--- src/rtl/dlx_data_mem_bridge.sv ---
// dlx_data_mem_bridge
// Bridges the DLX data-memory port onto a single-outstanding request/ack bus.
// Stores are posted into a small in-order write buffer and drained in the
// background; loads wait for the buffer to drain before going to the bus.
//
// Handshake: the bus transaction is open while mem_req=1; mem_addr, mem_we
// and mem_wdata hold steady until the cycle mem_ack=1, which both completes
// the transfer and (for reads) qualifies mem_rdata. The processor side holds
// its request and operands stable for as long as cpu_stall=1.
//
// Optional build macro: DMEM_WBUF_FORWARD_EN -- loads that hit a buffered
// store are answered from the buffer (youngest match) without a bus access.
module dlx_data_mem_bridge #(
  parameter int DATA_WIDTH = 32,
  parameter int ADDR_WIDTH = 32,
  parameter int WBUF_DEPTH = 4
) (
  input  logic                  clk,
  input  logic                  rst,
  input  logic                  cpu_rd_en,
  input  logic                  cpu_wr_en,
  input  logic [ADDR_WIDTH-1:0] cpu_addr,
  input  logic [DATA_WIDTH-1:0] cpu_wdata,
  output logic [DATA_WIDTH-1:0] cpu_rdata,
  output logic                  cpu_rvalid,
  output logic                  cpu_stall,
  output logic                  mem_req,
  output logic                  mem_we,
  output logic [ADDR_WIDTH-1:0] mem_addr,
  output logic [DATA_WIDTH-1:0] mem_wdata,
  input  logic                  mem_ack,
  input  logic [DATA_WIDTH-1:0] mem_rdata
);

  localparam int PW = $clog2(WBUF_DEPTH);

  typedef enum logic [1:0] {IDLE, WR_BUS, RD_BUS} state_t;
  state_t state;

  // Write buffer storage; pointers carry one extra bit to tell full from empty
  logic [ADDR_WIDTH-1:0] wbuf_addr [WBUF_DEPTH];
  logic [DATA_WIDTH-1:0] wbuf_data [WBUF_DEPTH];
  logic [PW:0]           wr_ptr;
  logic [PW:0]           rd_ptr;

  logic wbuf_empty;
  logic wbuf_full;
  logic pop;
  logic push;
  logic load_req;
  logic fwd_take;

  assign wbuf_empty = (wr_ptr == rd_ptr);
  assign wbuf_full  = (wr_ptr[PW] != rd_ptr[PW]) &&
                      (wr_ptr[PW-1:0] == rd_ptr[PW-1:0]);

  // The head entry retires only when the bus acknowledges its write
  assign pop  = (state == WR_BUS) && mem_ack;
  // A store into a full buffer still goes in if the head retires this cycle
  assign push = cpu_wr_en && (!wbuf_full || pop);

  // Store wins over a simultaneous load; the cycle carrying cpu_rvalid is the
  // completion cycle of the current load, so it is not a new request
  assign load_req = cpu_rd_en && !cpu_wr_en && !cpu_rvalid;

`ifdef DMEM_WBUF_FORWARD_EN
  logic [PW:0]           wbuf_count;
  logic [PW-1:0]         fwd_idx;
  logic                  fwd_hit;
  logic [DATA_WIDTH-1:0] fwd_data;

  assign wbuf_count = wr_ptr - rd_ptr;

  // Scan oldest to youngest so the last (youngest) match wins
  always_comb begin
    fwd_hit  = 1'b0;
    fwd_data = '0;
    fwd_idx  = '0;
    for (int i = 0; i < WBUF_DEPTH; i++) begin
      fwd_idx = rd_ptr[PW-1:0] + i[PW-1:0];
      if (((PW+1)'(i) < wbuf_count) && (wbuf_addr[fwd_idx] == cpu_addr)) begin
        fwd_hit  = 1'b1;
        fwd_data = wbuf_data[fwd_idx];
      end
    end
  end

  // A bus read in flight owns the load, so never forward on top of it
  assign fwd_take = load_req && fwd_hit && (state != RD_BUS);
`else
  assign fwd_take = 1'b0;
`endif

  // Stall a store only while it cannot be buffered; stall a load until its
  // data is returned
  assign cpu_stall = !rst && ((cpu_wr_en && wbuf_full && !pop) || load_req);

  // Buffer pointers, bus sequencing and load return in one registered block
  always_ff @(posedge clk) begin
    if (rst) begin
      state      <= IDLE;
      wr_ptr     <= '0;
      rd_ptr     <= '0;
      mem_req    <= 1'b0;
      mem_we     <= 1'b0;
      mem_addr   <= '0;
      mem_wdata  <= '0;
      cpu_rdata  <= '0;
      cpu_rvalid <= 1'b0;
    end else begin
      cpu_rvalid <= 1'b0;

      if (push) begin
        wbuf_addr[wr_ptr[PW-1:0]] <= cpu_addr;
        wbuf_data[wr_ptr[PW-1:0]] <= cpu_wdata;
        wr_ptr                    <= wr_ptr + 1'b1;
      end
      if (pop) begin
        rd_ptr <= rd_ptr + 1'b1;
      end

`ifdef DMEM_WBUF_FORWARD_EN
      if (fwd_take) begin
        cpu_rdata  <= fwd_data;
        cpu_rvalid <= 1'b1;
      end
`endif

      case (state)
        IDLE: begin
          if (fwd_take) begin
            state <= IDLE;
          end else if (load_req && wbuf_empty) begin
            mem_req  <= 1'b1;
            mem_we   <= 1'b0;
            mem_addr <= cpu_addr;
            state    <= RD_BUS;
          end else if (!wbuf_empty) begin
            mem_req   <= 1'b1;
            mem_we    <= 1'b1;
            mem_addr  <= wbuf_addr[rd_ptr[PW-1:0]];
            mem_wdata <= wbuf_data[rd_ptr[PW-1:0]];
            state     <= WR_BUS;
          end
        end
        WR_BUS: begin
          if (mem_ack) begin
            mem_req <= 1'b0;
            state   <= IDLE;
          end
        end
        RD_BUS: begin
          if (mem_ack) begin
            cpu_rdata  <= mem_rdata;
            cpu_rvalid <= 1'b1;
            mem_req    <= 1'b0;
            state      <= IDLE;
          end
        end
        default: begin
          mem_req <= 1'b0;
          state   <= IDLE;
        end
      endcase
    end
  end

endmodule
--- config.mk ---
export PLATFORM = asap7
export DESIGN_NAME = dlx_data_mem_bridge
export DESIGN_NICKNAME = d
export VERILOG_FILES = /design/src/rtl/dlx_data_mem_bridge.sv
export SDC_FILE = /design/constraint.sdc
export NUM_CORES = 1
export LEC_CHECK = 0
export ABC_CLOCK_PERIOD_IN_PS = 350
export BUFFER_PORTS_ARGS = -buffer_cell BUFx2_ASAP7_75t_R
export CAP_MARGIN = 0
export CORE_MARGIN = 2
export CORE_UTILIZATION = 56
export CORNER = TC
export CTS_CLUSTER_DIAMETER = 25
export DETAILED_ROUTE_END_ITERATION = 6
export GPL_TIMING_DRIVEN = 1
export PLACE_DENSITY = 0.78
export SYNTH_ARGS = -nofsm -noshare
export SYNTH_HDL_FRONTEND = slang
export SYNTH_SLANG_ARGS = --single-unit
--- constraint.sdc ---
# times in ps, capacitances in fF
create_clock -name clk -period 350 [get_ports clk]
set_clock_uncertainty 15 [all_clocks]
set_input_delay 0 -clock clk [delete_from_list [all_inputs] [get_ports clk]]
set_output_delay 0 -clock clk [all_outputs]
set_load 10 [all_outputs]
# Word-level counts from Yosys, hierarchy flattened
# Memory sizes are Yosys's and may differ from the RTL's. A register that Yosys moved wholly into a read port is not among the register bits.
# Index checks and enable logic that the tools add are counted.
# totals
ff_bits,75
latch_bits,0
ram_bits,256
mem_bits_ro,0
inputBits,101
output_inout_bits,100
wordCells,63
memories,2
# classes
addsub,2
mul,0
div_mod_pow,0
n_lt_le_gt_ge,0
n_eq_ne,8
n_shift,0
muxes,17
bitwise,3
n_reduce_logical,23
# mem_list
memory,depth,word_bits,rd,rd_ports_with_merged_regs,write_ports,line,text
wbuf_addr,4,32,1,1,1,41,logic [ADDR_WIDTH-1:0] wbuf_addr [WBUF_DEPTH];
wbuf_data,4,32,1,1,1,42,logic [DATA_WIDTH-1:0] wbuf_data [WBUF_DEPTH];
# op_table
op,count
$mux W32,2
$mux W2,5
$logic_and A1 B1 Y1,9
$mux W1,8
$add A3 B1 Y3 const B,2
$reduce_and A2 Y1,3
$logic_not A1 Y1,5
$ne A2 B1 Y1 const B,2
$pmux W2 S2,1
$reduce_or A2 Y1,2
$eq A3 B3 Y1,1
$ne A3 B3 Y1 const B,1
$not A1 Y1,3
$reduce_and A3 Y1,1
$eq A2 B1 Y1 const B,1
$eq A2 B2 Y1,1
$eq A2 B2 Y1 const B,1
$logic_not A2 Y1,1
$logic_or A1 B1 Y1,2
$pmux W1 S2,1
$ne A1 B1 Y1,1

# Longest topological paths before layout
# Gate-level depths: netlist (run 1).
# depth
word_depth,8
depth_mapped,8
depth_no_buf,5

# Worst setup path after synthesis (run 1)
# OpenSTA, ideal clock, no wires.
# synth_path
kind,register -> register
startpoint,register wr_ptr[0]
endpoint,register mem_wdata[10] (read register of wbuf_data)
setup_time_ps,20.2
t_arrival_ps,253.6
required_time_ps,314.8
setup_slack_ps,61.3
path_stages_with_launch,8
path_buffers,2
period_less_slack_ps,288.7
path_cell_list,DFFHQNx1 -> XNOR2x1 -> AND3x4 -> OR2x6 -> BUFx12f -> BUFx6f -> NAND2x1 -> AND3x2
# synth_via
elab_chain_cells,4
word_cells_on_any_way,5
classes_between,eq/ne: 1; bitwise: 2; reduce/logical: 2
# synth_lines
item,line,text
start: declaration,43,logic [PW:0] wr_ptr;
start signal: assignment,116,wr_ptr <= wr_ptr + 1'b1;
$eq A3 B3 Y1 (*),53,assign wbuf_empty = (wr_ptr == rd_ptr);
$logic_and A1 B1 Y1,133,end else if (load_req && wbuf_empty) begin
$not A1 Y1 (no line),-,
$reduce_and A3 Y1 (no line) (*),-,
end: declaration,30,"output logic [DATA_WIDTH-1:0] mem_wdata,"
# Mark *: on every way between the ends. The rest lies on a longest branch, timed or not.
# A chain may end at the register's enable or synchronous reset.

# Worst setup path after layout (run 1)
# layout_path
startpoint,input port rst
endpoint,output port cpu_stall
# layout_via
elab_chain_cells,2
# layout_lines
item,line,text
start: declaration,19,"input logic rst,"
$logic_not A1 Y1,96,assign cpu_stall = !rst && ((cpu_wr_en && wbuf_full && !pop) || load_req);
$logic_and A1 B1 Y1,96,
end: declaration,26,"output logic cpu_stall,"
# Every way passes these cells.

==> results.tsv, run 1 <==
stage	metric	value	unit
detailed_routing	drc	0	
hold_path	min-delay-start	cpu_wdata[1]	
floorplan	die_h	24.5	µm
sta	finalWorstSetupSlack	-7.33	ps
logic_synthesis	synth-seq-cells	365	
placement	io_buffers	200	
critical_path	crit_fanout	60	
global_routing	gr-usage-m2	0.233	
finish	drive_above_1_share	0.496	
finish	fin_util	0.741	
logic_synthesis	synth_cell_types	31	
logic_synthesis	synth_area_leaders	DFFHQNx1 45%, NAND2x1 9.6%, OA211x2 8.1%, INVx1 5.6%, AO21x1 5.0%	
sta	fin_crit_sh	1.02	
detailed_routing	first_pass_iters	4	
global_routing	use_m4	0.0316	
logic_synthesis	yosys_warnings	1	
logic_synthesis	synth.most_common_cell	DFFHQNx1	
detailed_routing	drt_iter0_markers	569	
logic_synthesis	seq_area_frac_synth	0.451	
critical_path	reg2reg_slack	20	ps
global_routing	grt_usage	0.105	
critical_path	r2r_end	wbuf_data[2][15]	
pwr	p_total	4790	µW
detailed_routing	drt-total-wl	6040	µm
finish	diodes	0	
detailed_routing	wl_per_cell	2.10	µm
outcome	status	complete, but fails checks	
placement	gp_congestion	0.545	
logic_synthesis	synthArstFlopShare	0	
critical_path	timing.rr.start	wr_ptr[1]	
detailed_routing	ant_nets	0	
global_routing	top_usage_layer	M2	
global_routing	grt_pass1_vias	16900	
finish	area_growth	30.1	%
sta	setup_viol	1	
critical_path	worstPathRequired	335	ps
floorplan	rows	75	
floorplan	io-pin-count	201	
global_routing	grt_util_m3	0.220	
outcome	violations	negative setup slack	
floorplan	dieArea	601	µm²
critical_path	start_kind	input port	
critical_path	worstPathArrival	342	ps
logic_synthesis	syn_avg_cell_area	0.125	µm²
placement	dp_hpwl	2960	µm
cts	cts_tree	done	
sta	tightest_slew	226	ps
logic_synthesis	synth_ff_type	DFFHQNx1	
finish	nets	2800	
pwr	powerDensity	15600	mW/mm²
logic_synthesis	synthCells	1886	
sta	hold_viol	0	
sta	setup_tns	-7.33	ps
logic_synthesis	synth_nets	1987	
critical_path	crit_start	rst	
logic_synthesis	syn-cell-area	236	µm²
floorplan	die_x	24.5	µm
cts	clk_path_buf_depth	3	
critical_path	reg2regPathDepth	9	
logic_synthesis	synthTopCellsByCount	365 x DFFHQNx1, 301 x INVx1, 258 x NAND2x1, 163 x OA211x2, 135 x AO21x1	
floorplan	start_util	0.569	
critical_path	endpoint	cpu_stall	
detailed_routing	via_count	19600	
cts	cts-htree-levels	2	
hold_path	hp-class	in2reg	
global_routing	grt.overflow.total	0	
sta	slew_headroom	0.294	
cts	clkTransAtPathRegs	15	ps
sta	final.min_clock_period	357	ps
global_routing	grt_pass1_wl	8540	µm
cts	root_buffer	BUFx4	
placement	pre_cts_ws	33.1	ps
logic_synthesis	synth.top_cell.area_share	0.451	
pwr	leakagePower	0.274	µW
critical_path	end_kind	primary output	
cts	cts_buffers	44	
logic_synthesis	synth_top_cell_by_area	DFFHQNx1	
finish	fillers	1813	
sta	maxSlewViolCount	0	
floorplan	core	414	µm²
global_routing	grt_max_degree	131	
detailed_routing	vias_per_cell	6.81	
cts	worstSkewPairLatency	104	ps
flow_run	maxCapViolCount	0	
pwr	vdd_drop_max	5.48	mV
sta	fmax	2.80	GHz
critical_path	crit_type	in2out	
cts	cts_sinks	365	
==> how the worst min path moves through the flow <==
stage,slack [ps],endpoint,cells after the start
after floorplan,-7,wbuf_addr[3][0],1
after global placement,15,wbuf_data[0][11],2
after detailed placement,15,wbuf_data[0][15],2
after CTS,-91,cpu_rdata[31],2
after global routing,0.03,wbuf_addr[1][1],8
final,7,wbuf_data[1][1],8
==> final cells by class <==
class / instances / area (µm²) / share of cell area
Clock buffer: 74 / 10.6 / 0.0345
Clock inverter: 1 / 0.0729 / 0.000237
Inverter: 301 / 13.2 / 0.0430
Multi-Input combinational cell: 1080 / 104 / 0.338
Sequential cell: 365 / 107 / 0.347
Tap cell: 150 / 4.37 / 0.0142
Timing Repair Buffer: 907 / 68.5 / 0.223
==> per-stage QoR <==
step | hold slack [ps] | instance area (µm²) | cells
after floorplan | -6.80 | 236 | 1886
after global placement | 14.8 | 247 | 2128
after detailed placement | 15.1 | 247 | 2128
after CTS | -91.5 | 290 | 2647
after global routing | 0.0338 | 307 | 2878
final | 7.11 | 307 | 2878
==> layer usage <==
layer,share of wire,wire length (µm)
M2,0.34,2040
M3,0.50,3020
M4,0.12,722
M5,0.042,254
M6,0,0
M7,0,0
==> critical path, stage by stage <==
cell    delay, ps
BUFx2          16
BUFx2          18
BUFx2          18
BUFx2          18
BUFx2          19
BUFx2          19
BUFx2          25
INVx2          35
BUFx6f         36
AND3x1         52
BUFx4f         29
==> flip-flops by register name (all words and copies together) (netlist names), named ones only <==
signal,flops
wbuf_addr,128
wbuf_data,128
cpu_rdata,32
mem_addr,32
mem_wdata,32
rd_ptr,3
wr_ptr,3
state,2
cpu_rvalid,1
mem_req,1
mem_we,1
==> report_power, final <==
part | switching, µW | total [µW] | internal [µW] | leakage [µW]
clock network | 444 | 998 | 554 | 0.0139
logic | 796 | 1650 | 850 | 0.178
registers | 261 | 2150 | 1890 | 0.0827
==> cells in the final DEF (no fill, tap or decap), types with 2 or more instances in the layout <==
master | netlist | final
BUFx3 | 23 | 16
AND3x1 | 78 | 78
BUFx24 | 0 | 2
NAND2x2 | 2 | 2
NAND2x1 | 258 | 258
BUFx8 | 0 | 39
OR3x1 | 68 | 68
OR2x2 | 32 | 32
BUFx2 | 90 | 888
DFFHQNx3 | 0 | 2
XNOR2x2 | 4 | 4
OA211x2 | 163 | 163
AND3x2 | 23 | 23
BUFx4f | 8 | 8
AO32x1 | 32 | 32
AND4x1 | 2 | 2
BUFx4 | 0 | 5
DFFHQNx1 | 365 | 362
AO21x1 | 135 | 135
AND2x2 | 6 | 6
BUFx10 | 0 | 7
BUFx6f | 17 | 16
XNOR2x1 | 2 | 2
INVx2 | 0 | 2
AND2x4 | 2 | 2
NOR2x1 | 134 | 134
INVx1 | 301 | 299
OA21x2 | 69 | 69
AO21x2 | 61 | 61
OAI21x1 | 3 | 3
==> timing repair <==
item	in CTS	in global routing
endpoints found under the setup margin	1	1
endpoints found under the hold margin	346	80
hold buffers	444	226
setup buffers	0	5
gates resized for setup	1	2
pin swaps	0	1
==> cells by family after synthesis <==
family,share of synthesized area
AOI/OAI and AO/OA,0.206
DFF,0.451
buffers and inverters,0.109
xor gates and xnor gates,0.00488
and+or+nand+nor,0.229
No activity file was read; power rests on OpenSTA's default activity.
==> run 2: changes to the inputs <==
--- a/config.mk
+++ b/config.mk
@@ -5,6 +5,7 @@
 export SDC_FILE = /design/constraint.sdc
 export NUM_CORES = 1
 export LEC_CHECK = 0
+export ABC_AREA = 1
 export ABC_CLOCK_PERIOD_IN_PS = 350
 export BUFFER_PORTS_ARGS = -buffer_cell BUFx2_ASAP7_75t_R
 export CAP_MARGIN = 0
@@ -14,7 +15,7 @@
 export CTS_CLUSTER_DIAMETER = 25
 export DETAILED_ROUTE_END_ITERATION = 6
 export GPL_TIMING_DRIVEN = 1
-export PLACE_DENSITY = 0.78
+export PLACE_DENSITY = 0.77
 export SYNTH_ARGS = -nofsm -noshare
 export SYNTH_HDL_FRONTEND = slang
 export SYNTH_SLANG_ARGS = --single-unit
==> run 2 against run 1 <==
Against the previous run:
- the run still ends with negative setup slack unresolved
- largest power group unchanged
- non-clock buffer count fell by 74
- synthesized cell count up 30%
- sequential power shrank 12%
- first-iteration DRC count down 45%
- final cell count is 13% higher
- hold slack worse by 2.6 ps
- combinational power increased by 4%
==> results.tsv, run 2 <==
stage	metric	value	unit
global_routing	grt_pass1_wl	10900	µm
hold_path	min-delay-start	cpu_addr[4]	
placement	dp_hpwl	4110	µm
floorplan	die_x	27.4	µm
finish	diodes	0	
floorplan	rows	85	
hold_path	hp-class	in2reg	
detailed_routing	first_pass_iters	4	
cts	clkTransAtPathRegs	18	ps
floorplan	dieArea	748	µm²
finish	ff_latch_area	106	µm²
detailed_routing	vias_per_cell	7.00	
logic_synthesis	syn_avg_cell_area	0.124	µm²
critical_path	end_kind	flop	
logic_synthesis	seq_area_frac_synth	0.348	
sta	hold_viol	0	
cts	cts_tree	done	
pwr	leakagePower	0.312	µW
finish	fillers	2468	
global_routing	grt_max_degree	109	
floorplan	core	534	µm²
critical_path	reg2regPathDepth	11	
critical_path	r2r_end	wbuf_data[2][24]	
critical_path	timing.rr.start	rd_ptr[2]	
placement	io_buffers	200	
hold_path	hold_path_end	wbuf_addr[3][4]	
floorplan	die_h	27.4	µm
finish	nets	3164	
detailed_routing	drt-total-wl	7070	µm
pwr	vdd_drop_max	6.84	mV
pwr	powerDensity	12100	mW/mm²
sta	tightest_slew	193	ps
floorplan	io-pin-count	201	
logic_synthesis	synth_ff_type	DFFHQNx1	
logic_synthesis	syn-cell-area	305	µm²
logic_synthesis	synth_area_leaders	DFFHQNx1 35%, NAND3x1 13%, OAI21x1 12%, NAND2x1 10%, INVx1 5.8%	
global_routing	grt.overflow.total	0	
finish	layout_common_cells	740 x BUFx2, 396 x INVx1, 364 x DFFHQNx1	
outcome	violations	negative setup slack	
flow_run	maxCapViolCount	0	
cts	root_buffer	BUFx8	
finish	multiInputGateArea	166	µm²
cts	clk_path_buf_depth	3	
global_routing	grt_pass1_vias	21200	
logic_synthesis	synth_cell_types	30	
critical_path	reg2reg_slack	-6	ps
placement	pre_cts_ws	11.9	ps
logic_synthesis	synth.most_common_cell	INVx1	
cts	cts_sinks	365	
sta	fin_crit_sh	1.02	
finish	drive_above_1_share	0.331	
sta	setup_viol	21	
cts	cts_buffers	21	
logic_synthesis	synth.top_cell.area_share	0.348	
critical_path	start_kind	flop	
sta	final.min_clock_period	356	ps
logic_synthesis	synthCells	2456	
placement	gp_congestion	0.545	
critical_path	crit_type	reg2reg	
logic_synthesis	synthArstFlopShare	0	
finish	fin_util	0.696	
hold_path	hold_depth	7	
logic_synthesis	synthTopCellsByCount	404 x INVx1, 365 x DFFHQNx1, 361 x NAND2x1, 307 x OAI21x1, 257 x NAND3x1	
logic_synthesis	synth-seq-cells	365	
critical_path	worstPathRequired	412	ps
sta	maxSlewViolCount	0	
global_routing	grt_usage	0.110	
detailed_routing	ant_nets	0	
outcome	status	complete, but fails checks	
cts	worstSkewPairLatency	93	ps
sta	finalWorstSetupSlack	-5.87	ps
detailed_routing	via_count	22700	
cts	cts-htree-levels	1	
logic_synthesis	synth_top_cell_by_area	DFFHQNx1	
critical_path	crit_fanout	36	
sta	fmax	2.81	GHz
finish	layout_commonest_cell	BUFx2	
finish	area_growth	21.7	%
logic_synthesis	yosys_warnings	1	
logic_synthesis	synth_nets	2557	
detailed_routing	drt_iter0_markers	313	
floorplan	start_util	0.572	
detailed_routing	drc	0	
critical_path	worstPathArrival	418	ps
detailed_routing	wl_per_cell	2.18	µm
sta	slew_headroom	0.396	
[run 2: kinds of logic after synthesis]
kind of cell,synth area share
XOR/XNOR,0.00372
AO/OA/AOI/OAI,0.231
AND/OR/NAND/NOR,0.293
buffers and inverters,0.123
flip-flops,0.348
[run 2: report_power, final]
part / switching (µW) / total (µW) / leakage, µW / internal [µW]
Combinational: 1130 / 1720 / 0.217 / 596
Sequential: 131 / 1890 / 0.0827 / 1760
Clock: 446 / 900 / 0.0122 / 454
[run 2: worst max-delay path: stages (launching register included)]
cell          delay, ps
DFFHQNx1             56
XOR2x2               41
NAND2x1              12
OAI21x1              18
BUFx3                23
NOR2x2               17
BUFx6f               28
CKINVDCx9p33         21
BUFx12f              38
OAI21x1              15
NAND2x1              13
BUFx2                18
[run 2: per-stage QoR]
step                      hold WS (ps)  area [µm²]  cells  TNS [ps]  power [µW]
after floorplan                  -4.16         305   2456         0        3310
after global placement            12.5         316   2654         0        3490
after detailed placement          12.5         316   2654         0        3510
after CTS                        0.760         363   3232         0        4480
after global routing              1.43         372   3246      -638        4640
final                             4.49         372   3246     -39.5        4510
[run 2: per-layer routing]
layer	wire length, µm	GRT usage
M5	153	0.0139
M4	727	0.0178
M2	2510	0.251
M6	0	0
M7	0	0
M3	3690	0.246
[run 2: how the worst max path moves through the flow]
stage / from / end / cells after the start / slack (ps)
finish: rd_ptr[2] / wbuf_data[2][24] / 11 / -6
global route: rd_ptr[2] / wbuf_data[2][24] / 11 / -14
CTS: state[0] / cpu_stall / 8 / 6
detailed placement: rd_ptr[0] / mem_addr[8] / 7 / 12
global placement: rd_ptr[0] / mem_addr[15] / 7 / 15
floorplan: rd_ptr[2] / wbuf_data[2][0] / 9 / 38
[run 2: layout make-up]
cell class / count / area share
sequential: 365 / 0.286
multi-input combinational: 1434 / 0.447
clock buffer: 31 / 0.0204
tap: 170 / 0.0133
timing repair buffer: 833 / 0.182
inverter: 408 / 0.0496
clock inverter: 5 / 0.00141
[run 2: what timing repair did]
item | in CTS | in global routing
pin swaps | 2 | 7
endpoints found under the setup margin | 1 | 153
hold endpoints to repair | 350 | 0
setup buffers | 2 | 8
resized for setup | 5 | 67
hold buffers | 540 | 0
cloned | 0 | 6
==> run 3: changes to the inputs <==
--- a/config.mk
+++ b/config.mk
@@ -9,7 +9,7 @@
 export ABC_CLOCK_PERIOD_IN_PS = 350
 export BUFFER_PORTS_ARGS = -buffer_cell BUFx2_ASAP7_75t_R
 export CAP_MARGIN = 0
-export CORE_MARGIN = 2
+export CORE_MARGIN = 0.5
 export CORE_UTILIZATION = 56
 export CORNER = TC
 export CTS_CLUSTER_DIAMETER = 25
==> run 3 against run 2 <==
Against the previous run:
- the run still ends with negative setup slack unresolved
- core utilization is 0.46 points lower
- final cell count is 0.59% higher
- die area decreased by 21%
- largest cell class unchanged
- via count is 1.1% higher
- combinational power grew 2%
==> results.tsv, run 3 (synthesis results as in run 2) <==
stage	metric	value	unit
detailed_routing	drc	0	
floorplan	io-pin-count	201	
finish	nets	3180	
finish	diodes	0	
global_routing	grt_pass1_wl	10500	µm
outcome	violations	negative setup slack	
pwr	comb_power_share	0.382	
detailed_routing	vias_per_cell	7.03	
sta	setup_viol	19	
sta	slew_headroom	0.304	
floorplan	core	540	µm²
outcome	status	complete, but fails checks	
sta	whs	1.85	ps
detailed_routing	wl_per_cell	2.13	µm
sta	finalWorstSetupSlack	-10.3	ps
pwr	leakagePower	0.315	µW
pwr	p_int	2880	µW
critical_path	timing.rr.start	state[1]	
critical_path	worstPathRequired	414	ps
global_routing	grt_max_degree	129	
critical_path	crit_type	reg2reg	
placement	dp_hpwl	3830	µm
placement	placed_cells	2657	
pwr	p_total	4600	µW
sta	maxSlewViolCount	0	
critical_path	r2r_end	wbuf_addr[0][7]	
sta	fmax	2.78	GHz
cts	cts_tree	done	
global_routing	grt.overflow.total	0	
flow_run	maxCapViolCount	0	
sta	hold_viol	0	
sta	fin_crit_sh	1.03	
critical_path	end_kind	flop	
finish	area_growth	22.4	%
finish	layout_common_cells	746 x BUFx2, 396 x INVx1, 364 x DFFHQNx1	
cts	cts_buffers	21	
floorplan	die_x	24.4	µm
critical_path	start_kind	flop	
cts	worstSkewPairLatency	93	ps
detailed_routing	ant_nets	0	
finish	fillers	2509	
critical_path	reg2regPathDepth	10	
floorplan	dieArea	593	µm²
floorplan	start_util	0.565	
detailed_routing	drt-total-wl	6950	µm
finish	layoutNonFillerInstCount	3265	
cts	cts_sinks	365	
detailed_routing	first_pass_iters	4	
detailed_routing	drt_iter0_markers	339	
hold_path	hp-class	in2reg	
global_routing	grt_pass1_vias	21200	
floorplan	rows	86	
sta	tightest_slew	223	ps
detailed_routing	via_count	23000	
critical_path	crit_start	state[1]	
floorplan	die_h	24.4	µm
placement	gp_congestion	0.541	
cts	clkTransAtPathRegs	19	ps
critical_path	endpoint	wbuf_addr[0][7]	
critical_path	crit_fanout	39	
finish	drive_above_1_share	0.334	
pwr	powerDensity	12300	mW/mm²
finish	layout_commonest_cell	BUFx2	
placement	dpl_cell_area	316	µm²
sta	rsz0062_at_grt	true	
critical_path	reg2reg_slack	-10	ps
critical_path	worstPathArrival	425	ps
placement	io_buffers	200	
finish	fin_area	374	µm²
pwr	power.share.sequential	0.412	
cts	root_buffer	BUFx8	
global_routing	grt_usage	0.136	
pwr	vdd_drop_max	5.76	mV
pwr	clkPwrFrac	0.206	
sta	final.min_clock_period	360	ps
cts	clk_path_buf_depth	3	
pwr	switching_power	1710	µW
pwr	p_sw_frac	0.373	
cts	cts-htree-levels	1	
## run 3: how the worst min path moves through the flow
stage	startpoint	to	slack [ps]	depth (start not counted)
floorplan	mem_rdata[0]	cpu_rdata[0]	-4	1
detailed placement	mem_rdata[23]	cpu_rdata[23]	12	2
CTS	mem_rdata[18]	cpu_rdata[18]	-35	5
finish	cpu_addr[6]	wbuf_addr[0][6]	2	7
global route	mem_rdata[31]	cpu_rdata[31]	1	7
global placement	mem_rdata[4]	cpu_rdata[4]	13	2
## run 3: power groups by stage
stage          Combinational, µW  Clock (µW)  Sequential, µW
6_report                    1760         947            1890
3_5_place_dp                1580           0            1940
5_1_grt                     1840         983            1910
2_1_floorplan               1390           0            1920
3_3_place_gp                1560           0            1930
4_1_cts                     1690         948            1890
## run 3: final cells by class
| cell class | instances | area, µm² | area share |
|---|---|---|---|
| clock buffer | 33 | 8.38 | 0.0224 |
| clock inverter | 4 | 0.539 | 0.00144 |
| inverter | 408 | 18.2 | 0.0487 |
| multi-input combinational | 1434 | 166 | 0.444 |
| sequential | 365 | 106 | 0.285 |
| tap | 172 | 5.02 | 0.0134 |
| timing repair buffer | 849 | 69.4 | 0.186 |
## run 3: per-stage QoR
| step | utilization | TNS [ps] | setup WS [ps] |
|---|---|---|---|
| finish | 0.692 | -50.2 | -10.3 |
| global route | 0.692 | -440 | -20.3 |
| CTS | 0.675 | 0 | 1.59 |
| detailed placement | 0.585 | 0 | 3.36 |
| global placement | 0.585 | 0 | 8.10 |
| floorplan | - | 0 | 37.7 |
## run 3: routing by layer
metal	global-route usage	routed length, µm	vias up
M5	0.0209	172	0
M3	0.306	3670	1404
M6	0	0	0
M4	0.0196	716	191
M2	0.307	2380	12400
M7	0	0	-
M1	-	-	8919
## run 3: critical path: stages, from the launching register on
cell and delay, ps:
DFFHQNx1 67, NAND3x1 31, NAND2x1 14, OAI21x1 22, NOR2x2 24, BUFx3 29
INVx8 23, BUFx6f 44, OAI21x1 16, NAND2x1 12, BUFx2 19
## run 3: repair_timing
action                     CTS  global route
setup endpoints to repair   18           173
pin swaps                    0            10
setup buffers                2            13
cloned                       0            11
gates resized for setup      4            58
hold endpoints to repair   364             3
hold buffers               541             5
